$ cat config.mk
export PLATFORM = asap7
export DESIGN_NAME = alu_iter_seq
export DESIGN_NICKNAME = d
export VERILOG_FILES = /design/src/rtl/alu_iter_seq.sv
export SDC_FILE = /design/constraint.sdc
export NUM_CORES = 1
export LEC_CHECK = 0
export BUFFER_PORTS_ARGS = -buffer_cell BUFx3_ASAP7_75t_R
export CORE_ASPECT_RATIO = 0.7
export CORE_UTILIZATION = 50
export CORNER = TC
export CTS_CLUSTER_SIZE = 12
export DETAILED_ROUTE_END_ITERATION = 8
export PLACE_DENSITY_LB_ADDON = 0.1
export SYNTH_ARGS = -nofsm -noshare
export SYNTH_HDL_FRONTEND = slang
export SYNTH_SLANG_ARGS = --single-unit
$ cat constraint.sdc
# times in ps, capacitances in fF
create_clock -name clk -period 630 [get_ports clk]
set_clock_uncertainty 10 [all_clocks]
set_input_delay 126 -clock clk [delete_from_list [all_inputs] [get_ports clk]]
set_output_delay 126 -clock clk [all_outputs]
set_load 2 [all_outputs]
$ cat src/rtl/alu_iter_seq.sv
// alu_iter_seq: multi-cycle command sequencer wrapped around an external
// combinational ALU. It performs unsigned divide by repeated subtraction and
// a 4-bit pattern-occurrence count over an 8-bit word, owning the ALU inputs
// while busy and returning results over a second valid/ready port.
//
// Handshakes: a transfer happens on a rising clk edge where both valid and
// ready are high. cmd_ready is high only in IDLE. rsp_valid is high only in
// DONE, and the response fields stay stable until rsp_ready is seen high.
module alu_iter_seq #(
    parameter logic [2:0] OP_SUB  = 3'b001,
    parameter logic [2:0] OP_SRL  = 3'b011,
    parameter logic [2:0] OP_IDLE = 3'b000
) (
    input  logic       clk,
    input  logic       reset_n,
    input  logic       cmd_valid,
    output logic       cmd_ready,
    input  logic       cmd_op,
    input  logic [7:0] cmd_a,
    input  logic [7:0] cmd_b,
    input  logic [3:0] cmd_pat,
    output logic       rsp_valid,
    input  logic       rsp_ready,
    output logic [7:0] rsp_q,
    output logic [7:0] rsp_r,
    output logic       rsp_err,
    output logic       busy,
    output logic [2:0] alu_op,
    output logic [7:0] alu_a,
    output logic [7:0] alu_b,
    output logic       alu_ci,
    input  logic [7:0] alu_out,
    input  logic       alu_co,
    output logic [1:0] state_dbg
);

    typedef enum logic [1:0] {
        S_IDLE   = 2'd0,
        S_DIV_IT = 2'd1,
        S_PAT_IT = 2'd2,
        S_DONE   = 2'd3
    } state_t;

    state_t state, state_nxt;

    // work holds the running remainder (DIV) or the shifting window (PAT)
    logic [7:0] work;
    logic [7:0] divisor;
    logic [3:0] pattern;
    logic [7:0] quot;
    logic [2:0] cnt;
    logic [2:0] match;
    logic       hit;
    logic [2:0] match_nxt;

    // The current window compares against the pattern before being shifted
    assign hit       = (work[3:0] == pattern);
    assign match_nxt = match + {2'b00, hit};
    assign state_dbg = state;

    // State register: reset aborts any operation back to IDLE
    always_ff @(posedge clk) begin
        if (!reset_n) begin
            state <= S_IDLE;
        end else begin
            state <= state_nxt;
        end
    end

    // Next-state logic
    always_comb begin
        state_nxt = state;
        case (state)
            S_IDLE: begin
                if (cmd_valid) begin
                    if (cmd_op) begin
                        state_nxt = S_PAT_IT;
                    end else if (cmd_b == 8'd0) begin
                        state_nxt = S_DONE;
                    end else begin
                        state_nxt = S_DIV_IT;
                    end
                end
            end
            S_DIV_IT: begin
                // A borrow means the remainder is already below the divisor
                if (alu_co) begin
                    state_nxt = S_DONE;
                end
            end
            S_PAT_IT: begin
                if (cnt == 3'd4) begin
                    state_nxt = S_DONE;
                end
            end
            S_DONE: begin
                if (rsp_ready) begin
                    state_nxt = S_IDLE;
                end
            end
            default: state_nxt = S_IDLE;
        endcase
    end

    // Outputs: handshake flags and ALU drive decoded from the current state
    always_comb begin
        cmd_ready = 1'b0;
        rsp_valid = 1'b0;
        busy      = 1'b1;
        alu_op    = OP_IDLE;
        alu_a     = 8'd0;
        alu_b     = 8'd0;
        alu_ci    = 1'b0;
        case (state)
            S_IDLE: begin
                cmd_ready = 1'b1;
                busy      = 1'b0;
            end
            S_DIV_IT: begin
                alu_op = OP_SUB;
                alu_a  = work;
                alu_b  = divisor;
            end
            S_PAT_IT: begin
                alu_op = OP_SRL;
                alu_a  = work;
            end
            S_DONE: begin
                rsp_valid = 1'b1;
            end
            default: begin
                busy = 1'b1;
            end
        endcase
    end

    // Datapath: operand capture, iteration updates and response latching
    always_ff @(posedge clk) begin
        if (!reset_n) begin
            work    <= 8'd0;
            divisor <= 8'd0;
            pattern <= 4'd0;
            quot    <= 8'd0;
            cnt     <= 3'd0;
            match   <= 3'd0;
            rsp_q   <= 8'd0;
            rsp_r   <= 8'd0;
            rsp_err <= 1'b0;
        end else begin
            case (state)
                S_IDLE: begin
                    if (cmd_valid) begin
                        work    <= cmd_a;
                        divisor <= cmd_b;
                        pattern <= cmd_pat;
                        quot    <= 8'd0;
                        cnt     <= 3'd0;
                        match   <= 3'd0;
                        // Divide by zero skips iteration and reports directly
                        if (!cmd_op && (cmd_b == 8'd0)) begin
                            rsp_q   <= 8'hFF;
                            rsp_r   <= cmd_a;
                            rsp_err <= 1'b1;
                        end
                    end
                end
                S_DIV_IT: begin
                    if (!alu_co) begin
                        work <= alu_out;
                        quot <= quot + 8'd1;
                    end else begin
                        rsp_q   <= quot;
                        rsp_r   <= work;
                        rsp_err <= 1'b0;
                    end
                end
                S_PAT_IT: begin
                    match <= match_nxt;
                    work  <= alu_out;
                    cnt   <= cnt + 3'd1;
                    // The fifth window's compare is folded into the result
                    if (cnt == 3'd4) begin
                        rsp_q   <= 8'd0;
                        rsp_r   <= {5'd0, match_nxt};
                        rsp_err <= 1'b0;
                    end
                end
                default: begin
                    work <= work;
                end
            endcase
        end
    end

endmodule

==> impl_metrics.json, run 1 <==
{
  "dpl_cell_area_um2": 48.6,
  "clkSlewWorstSetupHoldPaths_ps": 30,
  "seq_area_um2": 15.5,
  "fin_nets": 432,
  "crit_required_ps": 494,
  "hold_viol_final": 0,
  "drt.antenna.violating_nets": 0,
  "switching_share": 0.331,
  "cts_setup_buffers": 0,
  "synth_top_cell_by_area": "DFFHQNx1",
  "die_x_um": 13.1,
  "wire_per_inst_um": 1.82,
  "wl_m4_um": 103,
  "min_period_ps": 492,
  "reg2reg_depth": 6,
  "hold_path.class": "flop to flop",
  "synth_area_leaders": "DFFHQNx1, OA211x2, AND2x2",
  "rsz0062_at_grt": "no",
  "synthFlopType": "DFFHQNx1",
  "powerDensity_nw_per_um2": 6060,
  "multi_input_area_um2": 23.3,
  "fin_total_pwr_mw": 0.300,
  "dp.cells": 447,
  "synth_top_area_share": 0.360,
  "worstSetupPathType": "flop to primary output",
  "status": "finished clean",
  "drt_first_pass_iters": 4,
  "vdd_drop_max_mv": 2.30,
  "cts_buffer_depth": 2,
  "m3_length_um": 344,
  "root_buffer": "BUFx4",
  "clockPowerShare": 0.189,
  "synth-seq-cells": 53,
  "cts_buffers": 5,
  "vias": 3149,
  "port_buffers": 73,
  "fmax_mhz": 2030,
  "cp_max_fo": 21,
  "grt_max_degree": 45,
  "final.period_utilization": 0.781,
  "drt_iter0_markers": 62,
  "syn_area_um2": 43.0,
  "routed.top_layer": "M5",
  "grt_pass1_wl_mm": 1.34,
  "power.net_switching_mw": 0.0992,
  "syn_inst": 341,
  "leakagePower_nw": 46.0,
  "start_util": 0.516,
  "final_cells": 455,
  "tns_ps": 0,
  "startpoint_type": "flop",
  "setup_viol": 0,
  "gp_congestion": 0.550,
  "holdPathStages": 1,
  "drive_gt1_frac": 0.431,
  "power.internal_mw": 0.201,
  "layout_commonest_cell": "BUFx3",
  "core-area_um2": 83.3,
  "fillers": 448,
  "vias_per_cell": 6.92,
  "synth_cell_types": 36,
  "io_pins": 76,
  "avgSynthCellArea_um2": 0.126,
  "grt_pass1_vias": 2892,
  "wl_um": 830,
  "dp_hpwl_um": 615,
  "synth_seq_area_share": 0.360,
  "cp-end-kind": "primary output",
  "cp.arrival_ps": 356,
  "pwr-share-comb": 0.381,
  "grt-ovfl-total": 0,
  "placementRows": 28,
  "hold_buffers": 0,
  "cts.repair.resized": 0,
  "cts.sinks": 53,
  "layout_common_cells": "BUFx3, DFFHQNx1, INVx1",
  "cts_tree": "done",
  "drc_errors": 0,
  "wirelength_m2_um": 346,
  "seqPwrFrac": 0.429,
  "grt_use_total": 0.0806,
  "yosysWarnings": 1,
  "async_flop_share": 0,
  "clock_latency_ps": 59,
  "drv_cap": 0,
  "dieArea_um2": 128,
  "finalInstanceArea_um2": 49.5,
  "worstMarginPinSlew_ps": 241,
  "antennaDiodeCount": 0,
  "syn_to_final_growth_pct": 15.2,
  "die_h_um": 9.75,
  "drv_slew": 0,
  "ctsHtreeMaxLevel": 2,
  "maxSlewHeadroom": 0.247
}
## area by class of cell
class	count	share of cell area
tie	2	0.00177
clock buffer	7	0.0159
clock inverter	1	0.00236
multi-input combinational	224	0.470
sequential	53	0.312
timing repair buffer	73	0.129
inverter	39	0.0353
tap	56	0.0330
## logic make-up after synthesis
group	synth area share
simple gates	0.245
compound gates	0.263
other cells	0.00102
xor+xnor	0.0336
flops	0.360
buf+inv	0.0971
## critical path: stages (launching register included)
cell and delay [ps]:
DFFHQNx1 120, INVx1 82, NAND2x2 34, INVx3 27
BUFx3 28
## cell usage after synthesis, types with 2 or more instances
master,count
BUFx6f,5
NAND2x1,19
AND4x1,2
XNOR2x2,8
AO221x1,3
BUFx4f,2
BUFx3,2
AOI211x1,9
DFFHQNx1,53
OR4x1,2
AO21x1,25
OA21x2,16
AND2x2,26
NOR2x1,23
AND5x1,2
OR3x1,26
OR2x2,2
OAI21x1,5
INVx1,37
BUFx2,14
AND3x1,9
AO22x1,6
OA211x2,32
## metal layers
metal / up-vias / GRT usage
M7: - / 0
M6: 0 / 0
M5: 0 / 0.0258
M4: 51 / 0.0390
M3: 196 / 0.130
M2: 1626 / 0.205
M1: 1276 / -
## path summary, 6_finish.rpt
check,startpoint,end,slack [ps]
worst min-delay path,rsp_q[1],rsp_q[1],47
worst max-delay path,state_dbg[1],alu_op[1],138
worst min register to register,rsp_q[1],rsp_q[1],47
worst max register to register,state_dbg[1],rsp_r[2],162
## state kept, by name (all words and copies together) (netlist names)
| register | cells |
|---|---|
| divisor | 8 |
| quot | 8 |
| rsp_q | 8 |
| rsp_r | 8 |
| work | 8 |
| pattern | 4 |
| cnt | 3 |
| match | 3 |
| state_dbg | 2 |
| rsp_err | 1 |
## power groups by stage
stage               registers, mW  logic, mW  clock network (mW)
global placement            0.133      0.114                   0
floorplan                   0.129     0.0973                   0
finish                      0.129      0.114              0.0568
detailed placement          0.133      0.114                   0
CTS                         0.129      0.115              0.0574
global route                0.130      0.120              0.0595
## per-stage QoR
stage	utilization	hold WS [ps]	setup slack, ps
CTS	0.594	48.1	139
global placement	0.584	48.0	173
finish	0.594	47.1	138
global route	0.594	50.2	118
floorplan	-	46.3	297
detailed placement	0.584	47.8	161
No activity file was read; power rests on OpenSTA's default activity.
==> inputs of run 2 (changes only) <==
==> constraint.sdc (replaced) <==
# times in ps, capacitances in fF
create_clock -name clk -period 490 [get_ports clk]
set_clock_uncertainty 10 [all_clocks]
set_input_delay 98 -clock clk [delete_from_list [all_inputs] [get_ports clk]]
set_output_delay 98 -clock clk [all_outputs]
set_load 2 [all_outputs]
==> impl_metrics.json, run 2 (synthesis gave the netlist of run 1 again) <==
{
  "drc_errors": 0,
  "grt_use_total": 0.0828,
  "cts.sinks": 53,
  "cp_max_fo": 18,
  "placementRows": 28,
  "crit_required_ps": 382,
  "min_period_ps": 440,
  "power.net_switching_mw": 0.128,
  "cp-end-kind": "primary output",
  "io_pins": 76,
  "dieArea_um2": 128,
  "die_x_um": 13.1,
  "grt_pass1_vias": 2984,
  "port_buffers": 73,
  "maxSlewHeadroom": 0.584,
  "switching_share": 0.329,
  "multi_input_area_um2": 23.3,
  "hold_buffers": 0,
  "drt_first_pass_iters": 3,
  "drive_gt1_frac": 0.434,
  "grt_pass1_wl_mm": 1.37,
  "grt-ovfl-total": 0,
  "drv_cap": 0,
  "cts_buffer_depth": 2,
  "seq_area_um2": 15.5,
  "powerDensity_nw_per_um2": 7790,
  "dp_hpwl_um": 634,
  "dpl_cell_area_um2": 48.8,
  "gp_congestion": 0.544,
  "m3_length_um": 354,
  "layout_common_cells": "BUFx3, DFFHQNx1, INVx1",
  "wirelength_m2_um": 359,
  "cts_setup_buffers": 0,
  "vias": 3122,
  "leakagePower_nw": 46.3,
  "wl_um": 850,
  "worstSetupPathType": "flop to primary output",
  "drt_iter0_markers": 90,
  "vdd_drop_max_mv": 3.68,
  "core-area_um2": 83.3,
  "hold_viol_final": 0,
  "wire_per_inst_um": 1.86,
  "syn_to_final_growth_pct": 15.7,
  "worstMarginPinSlew_ps": 133,
  "power.internal_mw": 0.260,
  "cts.repair.resized": 0,
  "root_buffer": "BUFx4",
  "fin_nets": 434,
  "die_h_um": 9.75,
  "antennaDiodeCount": 0,
  "cts_tree": "done",
  "startpoint_type": "flop",
  "drt.antenna.violating_nets": 0,
  "fmax_mhz": 2270,
  "finalInstanceArea_um2": 49.7,
  "hold_path.class": "flop to flop",
  "pwr-share-comb": 0.384,
  "rsz0062_at_grt": "no",
  "status": "finished clean",
  "clock_latency_ps": 59,
  "clockPowerShare": 0.192,
  "drv_slew": 0,
  "clkSlewWorstSetupHoldPaths_ps": 31,
  "seqPwrFrac": 0.424,
  "cp.arrival_ps": 332,
  "layout_commonest_cell": "BUFx3",
  "tns_ps": 0,
  "wl_m4_um": 93,
  "setup_viol": 0,
  "start_util": 0.516,
  "grt_max_degree": 45,
  "final.period_utilization": 0.898,
  "fillers": 444,
  "vias_per_cell": 6.83,
  "ctsHtreeMaxLevel": 2,
  "cts_buffers": 5
}
-- run 2: changes by cell type in the layout (fill, tap and decap cells not counted), sizes merged --
| cell | delta |
|---|---|
| BUF | +2 |
-- run 2: final timing paths --
path	startpoint	end	slack (ps)	cells past startpoint
hold / removal	rsp_q[7]	rsp_q[7]	48	1
setup / recovery	state_dbg[0]	alu_op[0]	50	3
hold reg to reg	rsp_q[7]	rsp_q[7]	48	1
setup reg to reg	state_dbg[1]	rsp_r[0]	79	6
-- run 2: worst max-delay path: stages (launching register included) --
cell	delay [ps]
DFFHQNx1	98
XNOR2x2	79
INVx1	55
BUFx3	33
-- run 2: per-stage QoR --
stage | utilization | instances | power, mW | setup WS (ps) | hold slack [ps]
floorplan | - | 342 | 0.291 | 185 | 46.3
global placement | 0.586 | 449 | 0.318 | 91.5 | 48.1
detailed placement | 0.586 | 449 | 0.319 | 79.7 | 48.8
CTS | 0.597 | 457 | 0.389 | 53.8 | 48.7
global route | 0.597 | 457 | 0.400 | 38.5 | 50.8
finish | 0.597 | 457 | 0.387 | 50.0 | 47.8
-- run 2: routing by layer --
metal,track usage,share of wire,up-vias
M7,0,0,-
M6,0,0,0
M5,0.0306,0.049,0
M4,0.0342,0.11,52
M3,0.138,0.42,184
M2,0.206,0.42,1606
M1,-,-,1280
-- run 2: area by class of cell --
| class | instances | area share |
|---|---|---|
| multi-input cells | 224 | 0.468 |
| well taps | 56 | 0.0329 |
| flip-flops and latches | 53 | 0.311 |
| tie cells | 2 | 0.00176 |
| clock buffers | 7 | 0.0167 |
| repair buffers | 75 | 0.132 |
| inverters | 39 | 0.0352 |
| clock inverters | 1 | 0.00205 |
-- run 2: power by group through the flow --
stage	clock network, mW	registers (mW)	logic [mW]
global route	0.0779	0.165	0.157
CTS	0.0748	0.164	0.150
floorplan	0	0.166	0.125
global placement	0	0.170	0.148
finish	0.0743	0.164	0.149
detailed placement	0	0.170	0.149
==> inputs of run 3 (changes only) <==
--- a/config.mk
+++ b/config.mk
@@ -6,7 +6,7 @@
 export NUM_CORES = 1
 export LEC_CHECK = 0
 export BUFFER_PORTS_ARGS = -buffer_cell BUFx3_ASAP7_75t_R
-export CORE_ASPECT_RATIO = 0.7
+export CORE_ASPECT_RATIO = 2
 export CORE_UTILIZATION = 50
 export CORNER = TC
 export CTS_CLUSTER_SIZE = 12
==> impl_metrics.json, run 3 (synthesis gave the netlist of run 1 again) <==
{
  "status": "finished clean",
  "dp_slack_ps": 121,
  "vias_per_cell": 6.23,
  "dpl_cell_area_um2": 49.9,
  "crit_required_ps": 382,
  "antennaDiodeCount": 0,
  "reg2reg_from": "state_dbg[0]",
  "cp.arrival_ps": 325,
  "grt_max_degree": 45,
  "cts.sinks": 53,
  "cp-end-kind": "primary output",
  "layout_common_cells": "BUFx3, DFFHQNx1, INVx1",
  "grt_pass1_wl_mm": 1.37,
  "drt_first_pass_iters": 3,
  "setup_ws_ps": 56.8,
  "die_x_um": 8.55,
  "hold_viol_final": 0,
  "io_pins": 76,
  "leakagePower_nw": 46.3,
  "holdPathStages": 1,
  "reg2reg_depth": 5,
  "cts_setup_buffers": 0,
  "grt_use_total": 0.0803,
  "rrSetupSlack_ps": 113,
  "dp_hpwl_um": 644,
  "drt_iter0_markers": 94,
  "die_h_um": 15.1,
  "finalInstanceArea_um2": 50.9,
  "critPathLaunch": "state_dbg[0]",
  "rr_endpoint": "rsp_r[2]",
  "fmax_mhz": 2310,
  "grt_use_m4": 0.0255,
  "syn_to_final_growth_pct": 18.4,
  "cts_buffers": 5,
  "placementRows": 48,
  "worstMarginPinSlew_ps": 134,
  "drv_cap": 0,
  "clkSlewWorstSetupHoldPaths_ps": 29,
  "setup_viol": 0,
  "maxSlewHeadroom": 0.581,
  "tns_ps": 0,
  "worstSetupPathType": "flop to primary output",
  "dieArea_um2": 129,
  "final.period_utilization": 0.884,
  "cts_buffer_depth": 2,
  "vdd_drop_max_mv": 1.77,
  "drive_gt1_frac": 0.434,
  "powerDensity_nw_per_um2": 7580,
  "cp_max_fo": 18,
  "grt-ovfl-total": 0,
  "drc_errors": 0,
  "root_buffer": "BUFx4",
  "port_buffers": 73,
  "gp_congestion": 0.510,
  "hold_buffers": 0,
  "wire_per_inst_um": 1.68,
  "hp-start": "rsp_q[0]",
  "fillers": 484,
  "cp-endpoint": "alu_op[0]",
  "vias": 3095,
  "wl_um": 836,
  "hold_path.class": "flop to flop",
  "drt.antenna.violating_nets": 0,
  "m2_usage": 0.163,
  "busiest_layer": "M3",
  "cts_tree": "done",
  "drv_slew": 0,
  "layout_commonest_cell": "BUFx3",
  "start_util": 0.511,
  "ctsHtreeMaxLevel": 2,
  "startpoint_type": "flop",
  "fin_nets": 434,
  "core-area_um2": 84.0,
  "clock_latency_ps": 60,
  "grt_pass1_vias": 3033,
  "grtUsagem3": 0.163,
  "cts.repair.resized": 0,
  "rsz0062_at_grt": "no",
  "min_period_ps": 433
}
==> run 3: cell counts in the layout (fill, tap and decap cells not counted) <==
Identical to the previous run, type by type.
==> run 3: area by class of cell <==
type / instances / area [um^2] / share of cell area
repair buffers: 75 / 6.56 / 0.129
flip-flops and latches: 53 / 15.5 / 0.304
well taps: 96 / 2.80 / 0.0550
tie cells: 2 / 0.0875 / 0.00172
clock inverters: 1 / 0.102 / 0.00201
multi-input cells: 224 / 23.3 / 0.458
inverters: 39 / 1.75 / 0.0344
clock buffers: 7 / 0.831 / 0.0163
==> run 3: worst max-delay path: stages, from the launching register on <==
cell and delay [ps]:
DFFHQNx1 96, XNOR2x2 78, INVx1 55, BUFx3 33
==> run 3: worst min path at each step <==
| stage | endpoint | slack [ps] |
|---|---|---|
| floorplan | rsp_q[0] | 46 |
| global placement | rsp_q[6] | 48 |
| detailed placement | rsp_q[0] | 48 |
| CTS | rsp_q[0] | 48 |
| global route | rsp_q[1] | 49 |
| finish | rsp_q[0] | 48 |
==> run 3: metal layers <==
metal | routed length (um) | up-vias | part of all wire
M1 | - | 1280 | -
M2 | 325 | 1627 | 0.39
M3 | 413 | 138 | 0.49
M4 | 47 | 50 | 0.056
M5 | 50 | 0 | 0.060
M6 | 0 | 0 | 0
M7 | 0 | - | 0
==> run 3: power breakdown <==
part           total [mW]  internal (mW)  switching (mW)
Sequential          0.163          0.151          0.0126
Clock              0.0733         0.0322          0.0411
Combinational       0.149         0.0768          0.0725
Total               0.386          0.260           0.126
==> run 3: stage by stage <==
stage / utilization / hold WS, ps / power (mW) / std cells
3_3_place_gp: 0.595 / 48.1 / 0.317 / 489
5_1_grt: 0.606 / 49.1 / 0.399 / 497
6_report: 0.606 / 47.9 / 0.386 / 497
4_1_cts: 0.606 / 48.2 / 0.388 / 497
2_1_floorplan: - / 46.3 / 0.291 / 342
3_5_place_dp: 0.595 / 48.4 / 0.318 / 489
